--- src/rtl/coherence_pkg.sv ---
// Shared definitions for the coherence snooping bus: message layout, opcodes,
// idle bus pattern and arbiter state encoding.
package coherence_pkg;

  localparam int BUS_MSG_W  = 16;
  localparam int PROC_LSB   = 14;
  localparam int PROC_W     = 2;
  localparam int OPCODE_LSB = 12;
  localparam int OPCODE_W   = 2;
  localparam int TAG_LSB    = 8;
  localparam int TAG_W      = 4;
  localparam int DATA_LSB   = 0;
  localparam int DATA_W     = 8;

  localparam logic [BUS_MSG_W-1:0] IDLE_MSG = 16'hFFFF;

  typedef enum logic [OPCODE_W-1:0] {
    OP_BUS_RD   = 2'd0,
    OP_BUS_RDX  = 2'd1,
    OP_BUS_UPGR = 2'd2,
    OP_BUS_WB   = 2'd3
  } opcode_e;

  typedef struct packed {
    logic [PROC_W-1:0] proc;
    opcode_e           opcode;
    logic [TAG_W-1:0]  tag;
    logic [DATA_W-1:0] data;
  } bus_msg_t;

  typedef enum logic [1:0] {
    ST_IDLE     = 2'd0,
    ST_BCAST    = 2'd1,
    ST_WAIT_ACK = 2'd2,
    ST_DONE     = 2'd3
  } arb_state_e;

  function automatic logic [PROC_W-1:0] msg_proc(input logic [BUS_MSG_W-1:0] msg);
    return msg[PROC_LSB +: PROC_W];
  endfunction

endpackage

--- src/rtl/rr_arbiter.sv ---
// Combinational rotating-priority picker: the first requester at or after ptr
// (wrapping modulo N) wins.
module rr_arbiter #(
  parameter int N  = 3,
  parameter int PW = (N > 1) ? $clog2(N) : 1
) (
  input  logic [N-1:0]  req,
  input  logic [PW-1:0] ptr,
  output logic [N-1:0]  onehot,
  output logic [PW-1:0] idx,
  output logic          any
);

  // Scan from the farthest offset down so the nearest requester overwrites last.
  always_comb begin
    onehot = '0;
    idx    = '0;
    any    = 1'b0;
    for (int off = N - 1; off >= 0; off--) begin
      int i;
      i = int'(ptr) + off;
      if (i >= N) i = i - N;
      if (req[i]) begin
        onehot    = '0;
        onehot[i] = 1'b1;
        idx       = PW'(i);
        any       = 1'b1;
      end
    end
  end

endmodule

--- src/rtl/snoop_bus_arbiter.sv ---
// Round-robin owner of the shared snooping bus: broadcasts the winner's message,
// collects snoop acks from every other processor, then signals done to the issuer.
module snoop_bus_arbiter
  import coherence_pkg::*;
#(
  parameter int N_PROC      = 3,
  parameter int MSG_W       = 16,
  parameter int ACK_TIMEOUT = 15
) (
  input  logic                    clock,
  input  logic                    reset,
  input  logic [N_PROC-1:0]       req,
  input  logic [N_PROC*MSG_W-1:0] req_msg,
  input  logic [N_PROC-1:0]       snoop_ack,
  output logic [N_PROC-1:0]       grant,
  output logic [MSG_W-1:0]        bus,
  output logic                    bus_valid,
  output logic [N_PROC-1:0]       done,
  output logic                    timeout_err,
  output logic                    busy
);

  localparam int PW = (N_PROC > 1) ? $clog2(N_PROC) : 1;
  localparam int TW = $clog2(ACK_TIMEOUT + 1);
  localparam logic [TW-1:0] TMO_LAST = TW'(ACK_TIMEOUT - 1);
  localparam logic [MSG_W-1:0] IDLE_BUS = MSG_W'(IDLE_MSG);

  arb_state_e        state;
  logic [PW-1:0]     rr_ptr;
  logic [PW-1:0]     win_idx;
  logic [N_PROC-1:0] ack_seen;
  logic [TW-1:0]     tmo_cnt;

  logic [N_PROC-1:0] pick_onehot;
  logic [PW-1:0]     pick_idx;
  logic              pick_any;
  logic              all_acked;

  rr_arbiter #(.N(N_PROC), .PW(PW)) u_rr (
    .req    (req),
    .ptr    (rr_ptr),
    .onehot (pick_onehot),
    .idx    (pick_idx),
    .any    (pick_any)
  );

  // The owner counts as acked, so a single-processor system completes at once.
  assign all_acked = &(ack_seen | snoop_ack | grant);

  always_ff @(posedge clock or negedge reset) begin
    if (!reset) begin
      state       <= ST_IDLE;
      grant       <= '0;
      bus         <= IDLE_BUS;
      bus_valid   <= 1'b0;
      done        <= '0;
      timeout_err <= 1'b0;
      busy        <= 1'b0;
      rr_ptr      <= '0;
      win_idx     <= '0;
      ack_seen    <= '0;
      tmo_cnt     <= '0;
    end else begin
      bus_valid   <= 1'b0;
      done        <= '0;
      timeout_err <= 1'b0;
      case (state)
        ST_IDLE: begin
          if (pick_any) begin
            state     <= ST_BCAST;
            grant     <= pick_onehot;
            bus       <= req_msg[pick_idx*MSG_W +: MSG_W];
            bus_valid <= 1'b1;
            win_idx   <= pick_idx;
            busy      <= 1'b1;
          end
        end
        ST_BCAST: begin
          state    <= ST_WAIT_ACK;
          ack_seen <= '0;
          tmo_cnt  <= '0;
        end
        ST_WAIT_ACK: begin
          ack_seen <= ack_seen | (snoop_ack & ~grant);
          // Completion is checked first so it wins over a timeout on the same edge.
          if (all_acked || tmo_cnt == TMO_LAST) begin
            state       <= ST_DONE;
            done        <= grant;
            grant       <= '0;
            bus         <= IDLE_BUS;
            timeout_err <= !all_acked;
            rr_ptr      <= (win_idx == PW'(N_PROC - 1)) ? '0 : win_idx + PW'(1);
          end else begin
            tmo_cnt <= tmo_cnt + TW'(1);
          end
        end
        ST_DONE: begin
          state <= ST_IDLE;
          busy  <= 1'b0;
        end
        default: begin
          state <= ST_IDLE;
          busy  <= 1'b0;
        end
      endcase
    end
  end

endmodule
--- config.mk ---
export PLATFORM = ihp-sg13g2
export DESIGN_NAME = snoop_bus_arbiter
export DESIGN_NICKNAME = d
export VERILOG_FILES = /design/src/rtl/coherence_pkg.sv /design/src/rtl/rr_arbiter.sv /design/src/rtl/snoop_bus_arbiter.sv
export SDC_FILE = /design/constraint.sdc
export NUM_CORES = 1
export LEC_CHECK = 0
export ABC_CLOCK_PERIOD_IN_PS = 1150
export BUFFER_PORTS_ARGS = -buffer_cell sg13g2_buf_2
export CELL_PAD_IN_SITES_DETAIL_PLACEMENT = 0
export CELL_PAD_IN_SITES_GLOBAL_PLACEMENT = 1
export CORE_AREA = 25 25 129 132
export CTS_CLUSTER_DIAMETER = 200
export CTS_CLUSTER_SIZE = 7
export DETAILED_ROUTE_END_ITERATION = 7
export DIE_AREA = 0 0 154 157
export PLACE_DENSITY = 0.9
export SLEW_MARGIN = 40
export SYNTH_ARGS = -nofsm -noshare
export SYNTH_HDL_FRONTEND = slang
export SYNTH_SLANG_ARGS = --single-unit
export TNS_END_PERCENT = 20
--- constraint.sdc ---
create_clock -name clock -period 1.15 [get_ports clock]
set_input_delay 0.115 -clock clock [delete_from_list [all_inputs] [get_ports clock]]
set_output_delay 0.115 -clock clock [all_outputs]
set_load 0.05 [all_outputs]
# After elaboration in Yosys (flattened, before gate mapping)
# Cells that the tools add are included.
# classes
addsub	7
order_cmp	9
eq_ne	8
shifts	1
mux	48
bitwise	5
n_reduce_logical	16
# op_table
cell	n
$ge 32x1->1 const B	3
$lt 32x4->1 const B	3
$mux 32	3
$ge 32x3->1 const B	2
$sub 32x3->32 const B	2
$shiftx 48x7->16	1
$mux 16	2
$pmux 16 s2	1
$mux 3	7
$mux 1	17
$mux 2	6
$pmux 3 s2	2
$reduce_and 2->1	5
$or 3x3->3	3
$pmux 2 s4	1
$pmux 4 s2	1
$bmux 1 s2	3
$demux 1 s2	3
$eq 2x2->1 const B	3
$ne 2x2->1 const B	3
$reduce_and 3->1	2
$reduce_bool 2->1	3
$add 4x1->4 const B	1
$eq 4x4->1 const B	1
other kinds (14)	16
# word_totals
ff_bits	38
input_bits	56
output_inout_bits	25

# Logic depth before layout (Yosys ltp)
# Gate-level depths: netlist (run 1).
# depth
ltp_word	12
mapped_depth	8
depth_no_buf	6

# Hierarchy
# A second synthesis (run 1) with hierarchy kept.
# hier_totals
cells_unflattened	241
hier_area_um2	3840.5
# modules_own_cells
mod	instances	cells_per_inst	area_each_um2	seq_area_each_um2
snoop_bus_arbiter	1	228	3728.0	1861.6
rr_arbiter	1	13	112.5	0.0

# Worst setup path before layout (run 1)
# No wires, ideal clock.
# synth_timing
path_type	register -> register
from	register grant[1]
to	register bus[11]
arrival_time_ps	1010
t_required_ps	1028
slack_ps	17
stages_incl_launch_ff	8
path_cell_list	dfrbpq_1 > nor3_2 > nor3_2 > o21ai_1 > buf_4 > buf_16 > a22oi_1 > o21ai_1
# synth_between
elab_chain_len	5
# synth_rtl
element	line	rtl
start, declared	snoop_bus_arbiter.sv:15	output logic [N_PROC-1:0] grant,
start signal, assigned	snoop_bus_arbiter.sv:71	grant <= pick_onehot;
$or 3x3->3	snoop_bus_arbiter.sv:48	assign all_acked = &(ack_seen | snoop_ack | grant);
$reduce_and 3->1	snoop_bus_arbiter.sv:48	
$logic_or 1x1->1	snoop_bus_arbiter.sv:86	if (all_acked || tmo_cnt == TMO_LAST) begin
$ne 2x2->1 (no source line)	n/a	
$reduce_and 3->1 (no source line)	n/a	
end signal, assigned	snoop_bus_arbiter.sv:72	bus <= req_msg[pick_idx*MSG_W +: MSG_W];
end, declared	snoop_bus_arbiter.sv:16	output logic [MSG_W-1:0] bus,
# No other way between the ends.
# A chain may end at the register's enable or synchronous reset.

# Final worst setup path (run 1)
# layout_timing
from	register state[0]
to	register bus[11]
# layout_between
elab_chain_len	3
# layout_rtl
element	line	rtl
start, declared	snoop_bus_arbiter.sv:28	arb_state_e state;
start signal, assigned	snoop_bus_arbiter.sv:52	state <= ST_IDLE;
start signal, assigned	snoop_bus_arbiter.sv:70	state <= ST_BCAST;
start signal, assigned	snoop_bus_arbiter.sv:79	state <= ST_WAIT_ACK;
$eq 2x2->1 / $logic_not 2->1 (equally long branches)	snoop_bus_arbiter.sv:67	case (state)
$ne 2x2->1 (no source line) / $reduce_bool 2->1 (equally long branches)	n/a	
$reduce_and 3->1 (no source line)	n/a	
# Several ways; a longest one is shown, not always the timed one.

==> results of run 1 <==
## worst max-delay path, stage by stage (launching register included)
cell	delay, ns
dfrbpq_1	0.23
or3_1	0.24
nor3_1	0.28
a22oi_1	0.14
o21ai_1	0.05
## sequential cells by signal, summed over array words and instances (netlist names)
name         count
bus             16
tmo_cnt          4
ack_seen         3
done             3
grant            3
rr_ptr           2
state            2
win_idx          2
bus_valid        1
busy             1
timeout_err      1
## cell type report
cell class	count	area (µm²)	share of cell area [%]
multi-input combinational	176	1750	33.3
clock inverter	2	10.9	0.207
inverter	58	316	5.99
clock buffer	9	131	2.48
timing repair buffer	122	1190	22.6
sequential	38	1870	35.4
## power by group through the flow
stage | logic, W | clock network (W) | registers (W)
finish | 0.00281 | 0.000608 | 0.00286
global route | 0.00309 | 0.000677 | 0.00291
CTS | 0.00278 | 0.000622 | 0.00285
detailed placement | 0.00276 | 0 | 0.00287
global placement | 0.00272 | 0 | 0.00285
floorplan | 0.00191 | 0 | 0.00297
## synthesized netlist by cell type (all sizes together)
master / n
inv: 58
dfrbpq: 38
o21ai: 29
a21oi: 21
buf: 21
nand2: 21
nand3: 19
a22oi: 17
or3: 16
a21o: 13
nor2: 13
nor3: 10
nand2b: 8
nor2b: 3
mux2: 2
and2: 1
and4: 1
nor4: 1
xor2: 1
## through the flow
| step | utilization (%) | total power [W] |
|---|---|---|
| 2_1_floorplan | - | 0.00487 |
| 3_3_place_gp | 47.9 | 0.00557 |
| 3_5_place_dp | 47.9 | 0.00563 |
| 4_1_cts | 49.3 | 0.00625 |
| 5_1_grt | 50.0 | 0.00667 |
| 6_report | 50.0 | 0.00628 |
## timing repair
| action | in CTS | in global routing |
|---|---|---|
| gates resized for setup | 0 | 14 |
| pin swaps | 1 | 2 |
| setup buffers | 1 | 3 |
| endpoints found under the setup margin | 11 | 15 |
## worst max path at each step
stage               to  slack [ns]  cells past startpoint
5_1_grt        bus[13]       -0.02                      6
6_report       bus[11]        0.09                      4
4_1_cts         bus[7]       0.003                      6
3_3_place_gp   bus[15]        0.03                      7
3_5_place_dp   bus[13]       -0.01                      7
2_1_floorplan  bus[11]        0.02                      7
## cells by family (layout without fill, tap and decap cells)
| logic type | after synthesis | in the layout |
|---|---|---|
| compound gates | 80 | 80 |
| xor+xnor | 1 | 1 |
| buf+inv | 79 | 191 |
| flops | 38 | 38 |
| mux | 2 | 2 |
| simple gates | 93 | 93 |
## routing by layer
metal / up-vias / GRT usage (%) / wire, µm
Metal1: 1216 / - / -
Metal2: 967 / 14.1 / 5610
Metal3: 25 / 8.60 / 4180
Metal4: 0 / 0.154 / 172
Metal5: - / 0 / 0
==> flow_metrics.tcl, run 1 <==
set metrics [dict create \
    drcViolationCount 0 \
    crit_fanout 6 \
    yosysWarnings 1 \
    critPathCaptureType "register" \
    die_w_um 154 \
    cts_sinks 38 \
    dp_hpwl_mm 8.26 \
    clock_skew_ns 0.00865 \
    final_antenna_net_count 0 \
    worstReg2RegEnd "bus[11]" \
    grt_pass1_vias 2288 \
    worstMarginPinSlew_ns 0.291 \
    ys_top_cells_by_area "dfrbpq_1 44%, inv_1 7.5%, o21ai_1 6.2%" \
    cp-startpoint "state[0]" \
    synthMuxAreaShare_pct 0.860 \
    rrSetupSlack_ns 0.09 \
    final_area_um2 5270 \
    p_comb_share_pct 44.8 \
    drv_fanout 0 \
    startpoint_type "register" \
    drv_slew 0 \
    irDropWorstVdd_mv 9.87 \
    dr.pass1.iters 4 \
    area_growth_pct 24.8 \
    pre_cts_ws_ns -0.0107 \
    well_tap_count 0 \
    first_iter_violations 98 \
    rsz0062_at_grt "yes" \
    setup_viol 0 \
    fin_hold_ws_ns 0.0799 \
    r2r-start "state[0]" \
    internal_power_w 0.00400 \
    leakage_nw 354 \
    dp_cells 390 \
    cts_tree "built" \
    fin_crit_sh_pct 92.6 \
    antenna_found_initial 0 \
    clk_pin_slew_ns 0.05 \
    synth_compound_area_share_pct 19.3 \
    synth_xor_area_share_pct 0.344 \
    fp.dieH_um 157 \
    maxCapViolCount 0 \
    drt-total-wl_mm 9.97 \
    hp-start "req[0]" \
    cts_inserted_buffers 9 \
    hold_class "input port to register" \
    final_layout_size_suffix_gt1_share_pct 29.6 \
    worstPathRequired_ns 1.25 \
    clockBufferDepth 2 \
    start_util_pct 40.1 \
    critPathArrivalTime_ns 1.17 \
    synth.top_cell.area_share_pct 44.1 \
    power_density_nw_per_um2 1190 \
    critPathKind "register to register" \
    syn_inst 293 \
    viasPerCell 5.45 \
    timing.final.ws_setup_ns 0.0854 \
    ys_seq_area_share_pct 44.1 \
    slew_headroom_pct 88.4 \
    num_vias 2208 \
    placed_area_um2 5050 \
    grt_pass1_wl_mm 14.8 \
    dieArea_um2 24200 \
    power_frac_clock_pct 9.7 \
    wire_per_inst_um 24.6 \
    placementRows 27 \
    swShare_pct 36.2 \
    netlist_area_um2 4220 \
    min_period_ns 1.06 \
    cts_max_level 3 \
    ios 81 \
    synthSimpleGateAreaFrac_pct 20.8 \
    fin_nets 461 \
    clock-root-buffer "buf_4" \
    yosysTopAreaCell "dfrbpq_1" \
    avgSynthCellArea_um2 14.4 \
    ys_seq_elements 38 \
    syn_nets 349 \
    portBuffers 80 \
    globalplace.congestion 0.537 \
    rr_worst_depth 4 \
    yosysUniqueCellTypes 25 \
    antenna_cells 0 \
    layoutNonFillerInstCount 405 \
    p_seq_share_pct 45.5 \
    tns_ns 0 \
    final_hold_viol_count 0 \
    fillers 649 \
    min_path_cells 3 \
    cts_hold_buf 0 \
    layout_common_cells "91 x buf_2, 60 x inv_1, 35 x dfrbpq_1" \
    outcome "complete, no violations" \
    overflow 0 \
    hold_path_end "grant[0]" \
    clk_latency_ns 0.23 \
    grt_max_degree 9 \
    core_area_um2 10500 \
    max_freq_mhz 939 \
    synth_comb_area_leader "simple AND/OR/NAND/NOR gates" \
    final_common_cell "buf_2" \
    p_switching_w 0.00227 \
    grt_use_total_pct 5.53 \
]
Power figures use the tool's default switching activity.
==> run 2: changes to the inputs <==
--- a/config.mk
+++ b/config.mk
@@ -5,16 +5,18 @@
 export SDC_FILE = /design/constraint.sdc
 export NUM_CORES = 1
 export LEC_CHECK = 0
-export ABC_CLOCK_PERIOD_IN_PS = 1150
+export ABC_CLOCK_PERIOD_IN_PS = 1280
 export BUFFER_PORTS_ARGS = -buffer_cell sg13g2_buf_2
 export CELL_PAD_IN_SITES_DETAIL_PLACEMENT = 0
 export CELL_PAD_IN_SITES_GLOBAL_PLACEMENT = 1
-export CORE_AREA = 25 25 129 132
+export CORE_AREA = 25 25 126 129
 export CTS_CLUSTER_DIAMETER = 200
 export CTS_CLUSTER_SIZE = 7
 export DETAILED_ROUTE_END_ITERATION = 7
-export DIE_AREA = 0 0 154 157
-export PLACE_DENSITY = 0.9
+export DIE_AREA = 0 0 151 154
+export GPL_TIMING_DRIVEN = 0
+export MAX_ROUTING_LAYER = Metal4
+export PLACE_DENSITY = 0.94
 export SLEW_MARGIN = 40
 export SYNTH_ARGS = -nofsm -noshare
 export SYNTH_HDL_FRONTEND = slang
==> constraint.sdc (replaced) <==
create_clock -name clock -period 1.28 [get_ports clock]
set_input_delay 0.128 -clock clock [delete_from_list [all_inputs] [get_ports clock]]
set_output_delay 0.128 -clock clock [all_outputs]
set_load 0.05 [all_outputs]
==> flow_metrics.tcl, run 2 (synthesis results as in run 1) <==
set metrics [dict create \
    slowest_stage "dfrbpq_1" \
    worstPathRequired_ns 1.39 \
    grt_use_metal3_pct 9.73 \
    ios 81 \
    cts_hold_buf 0 \
    clk_pin_slew_ns 0.05 \
    cts_inserted_buffers 9 \
    pre_cts_ws_ns -0.0802 \
    crit_chain "nand2b_2 -> a21oi_2 -> buf_8 -> buf_2 -> nor3_1 -> a22oi_1 -> o21ai_1" \
    outcome "complete, no violations" \
    clock-root-buffer "buf_4" \
    irDropWorstVdd_mv 10.1 \
    cts_tree "built" \
    final_antenna_net_count 0 \
    wire_per_inst_um 25.9 \
    grt_max_degree 9 \
    crit_fanout 8 \
    rrSetupSlack_ns 0.09 \
    drcViolationCount 0 \
    hold_class "input port to register" \
    fin_crit_sh_pct 92.7 \
    clock_skew_ns 0.00543 \
    path_delay_family "simple AND/OR/NAND/NOR gates" \
    dp_cells 395 \
    clk_latency_ns 0.23 \
    cts_max_level 3 \
    worstMarginPinSlew_ns 0.248 \
    grt.busiest_layer "Metal2" \
    clockBufferDepth 2 \
    drv_fanout 0 \
    fin_nets 469 \
    dieArea_um2 23300 \
    crit_buf_inv 2 \
    layoutNonFillerInstCount 413 \
    fillers 619 \
    fp.dieH_um 154 \
    placementRows 27 \
    viasPerCell 5.56 \
    final_hold_viol_count 0 \
    largest_reg_flops 16 \
    well_tap_count 0 \
    layout_common_cells "95 x buf_2, 60 x inv_1, 35 x dfrbpq_1" \
    final_layout_size_suffix_gt1_share_pct 30.8 \
    first_iter_violations 119 \
    largestRegisters "bus: 16 flops, tmo_cnt: 4 flops" \
    grt_pass1_wl_mm 15.8 \
    critPathKind "register to register" \
    grtUsagemetal4_pct 0 \
    critPathArrivalTime_ns 1.29 \
    core_area_um2 10200 \
    antenna_found_initial 0 \
    leakage_nw 333 \
    power_density_nw_per_um2 1080 \
    setup_viol 0 \
    max_stage_delay_ns 0.23 \
    min_period_ns 1.19 \
    dr.pass1.iters 4 \
    totalPowerFinal_w 0.00576 \
    startpoint_type "register" \
    grt_use_total_pct 8.61 \
    maxCapViolCount 0 \
    timing.final.ws_setup_ns 0.0939 \
    grt_pass1_vias 2377 \
    start_util_pct 41.2 \
    num_vias 2297 \
    slew_headroom_pct 90.1 \
    final_common_cell "buf_2" \
    max_freq_mhz 843 \
    dp_hpwl_mm 8.68 \
    drt-total-wl_mm 10.7 \
    cts_sinks 38 \
    critPathCaptureType "register" \
    drv_slew 0 \
    area_growth_pct 26.3 \
    antenna_cells 0 \
    overflow 0 \
    die_w_um 151 \
    globalplace.congestion 0.638 \
    use_metal2_pct 15.8 \
    portBuffers 80 \
    top_register "bus" \
]
-- run 2: repair_timing --
action / CTS / global route
endpoints found under the setup margin: 11 / 19
setup buffers: 1 / 6
pin swaps: 0 / 2
resized for setup: 2 / 12
-- run 2: routing by layer --
| layer | wire (µm) | vias up | share of wire [%] |
|---|---|---|---|
| Metal1 | - | 1227 | - |
| Metal2 | 5660 | 1013 | 53 |
| Metal3 | 4640 | 57 | 43 |
| Metal4 | 383 | 0 | 3.6 |
| Metal5 | 0 | - | 0 |
-- run 2: path summary, 6_finish.rpt --
path	startpoint	to	depth (start not counted)
min in group asynchronous	reset	bus[12]	2
hold reg to reg	bus[8]	bus[8]	2
setup / recovery	rr_ptr[0]	bus[11]	7
hold / removal	req[0]	grant[0]	3
setup reg to reg	rr_ptr[0]	bus[11]	7
max in group asynchronous	reset	done[2]	4
-- run 2: cell type report --
class | count | area (µm²) | area share [%]
sequential | 38 | 1870 | 35.0
multi-input combinational | 176 | 1750 | 32.8
timing repair buffer | 109 | 958 | 18.0
inverter | 58 | 316 | 5.92
buffer | 21 | 301 | 5.65
clock buffer | 9 | 131 | 2.45
clock inverter | 2 | 10.9 | 0.204
-- run 2: metrics by stage --
step / TNS [ns] / util (%) / cell area, µm² / hold WS, ns
2_1_floorplan: 0 / - / 4220 / 0.225
3_3_place_gp: 0 / 48.3 / 4950 / 0.292
3_5_place_dp: -0.614 / 49.9 / 5110 / 0.296
4_1_cts: 0 / 51.4 / 5260 / 0.0885
5_1_grt: -0.00319 / 52.1 / 5330 / 0.0917
6_report: 0 / 52.1 / 5330 / 0.0939
-- run 2: tightest hold or removal path, cell delays in order --
cell,delay (ns)
buf_2,0.07
nand3_1,0.04
o21ai_1,0.04
-- run 2: where the power goes --
group / internal (W) / switching [W]
clock network: 0.000262 / 0.000276
logic: 0.00104 / 0.00163
registers: 0.00235 / 0.000201
total: 0.00366 / 0.00210
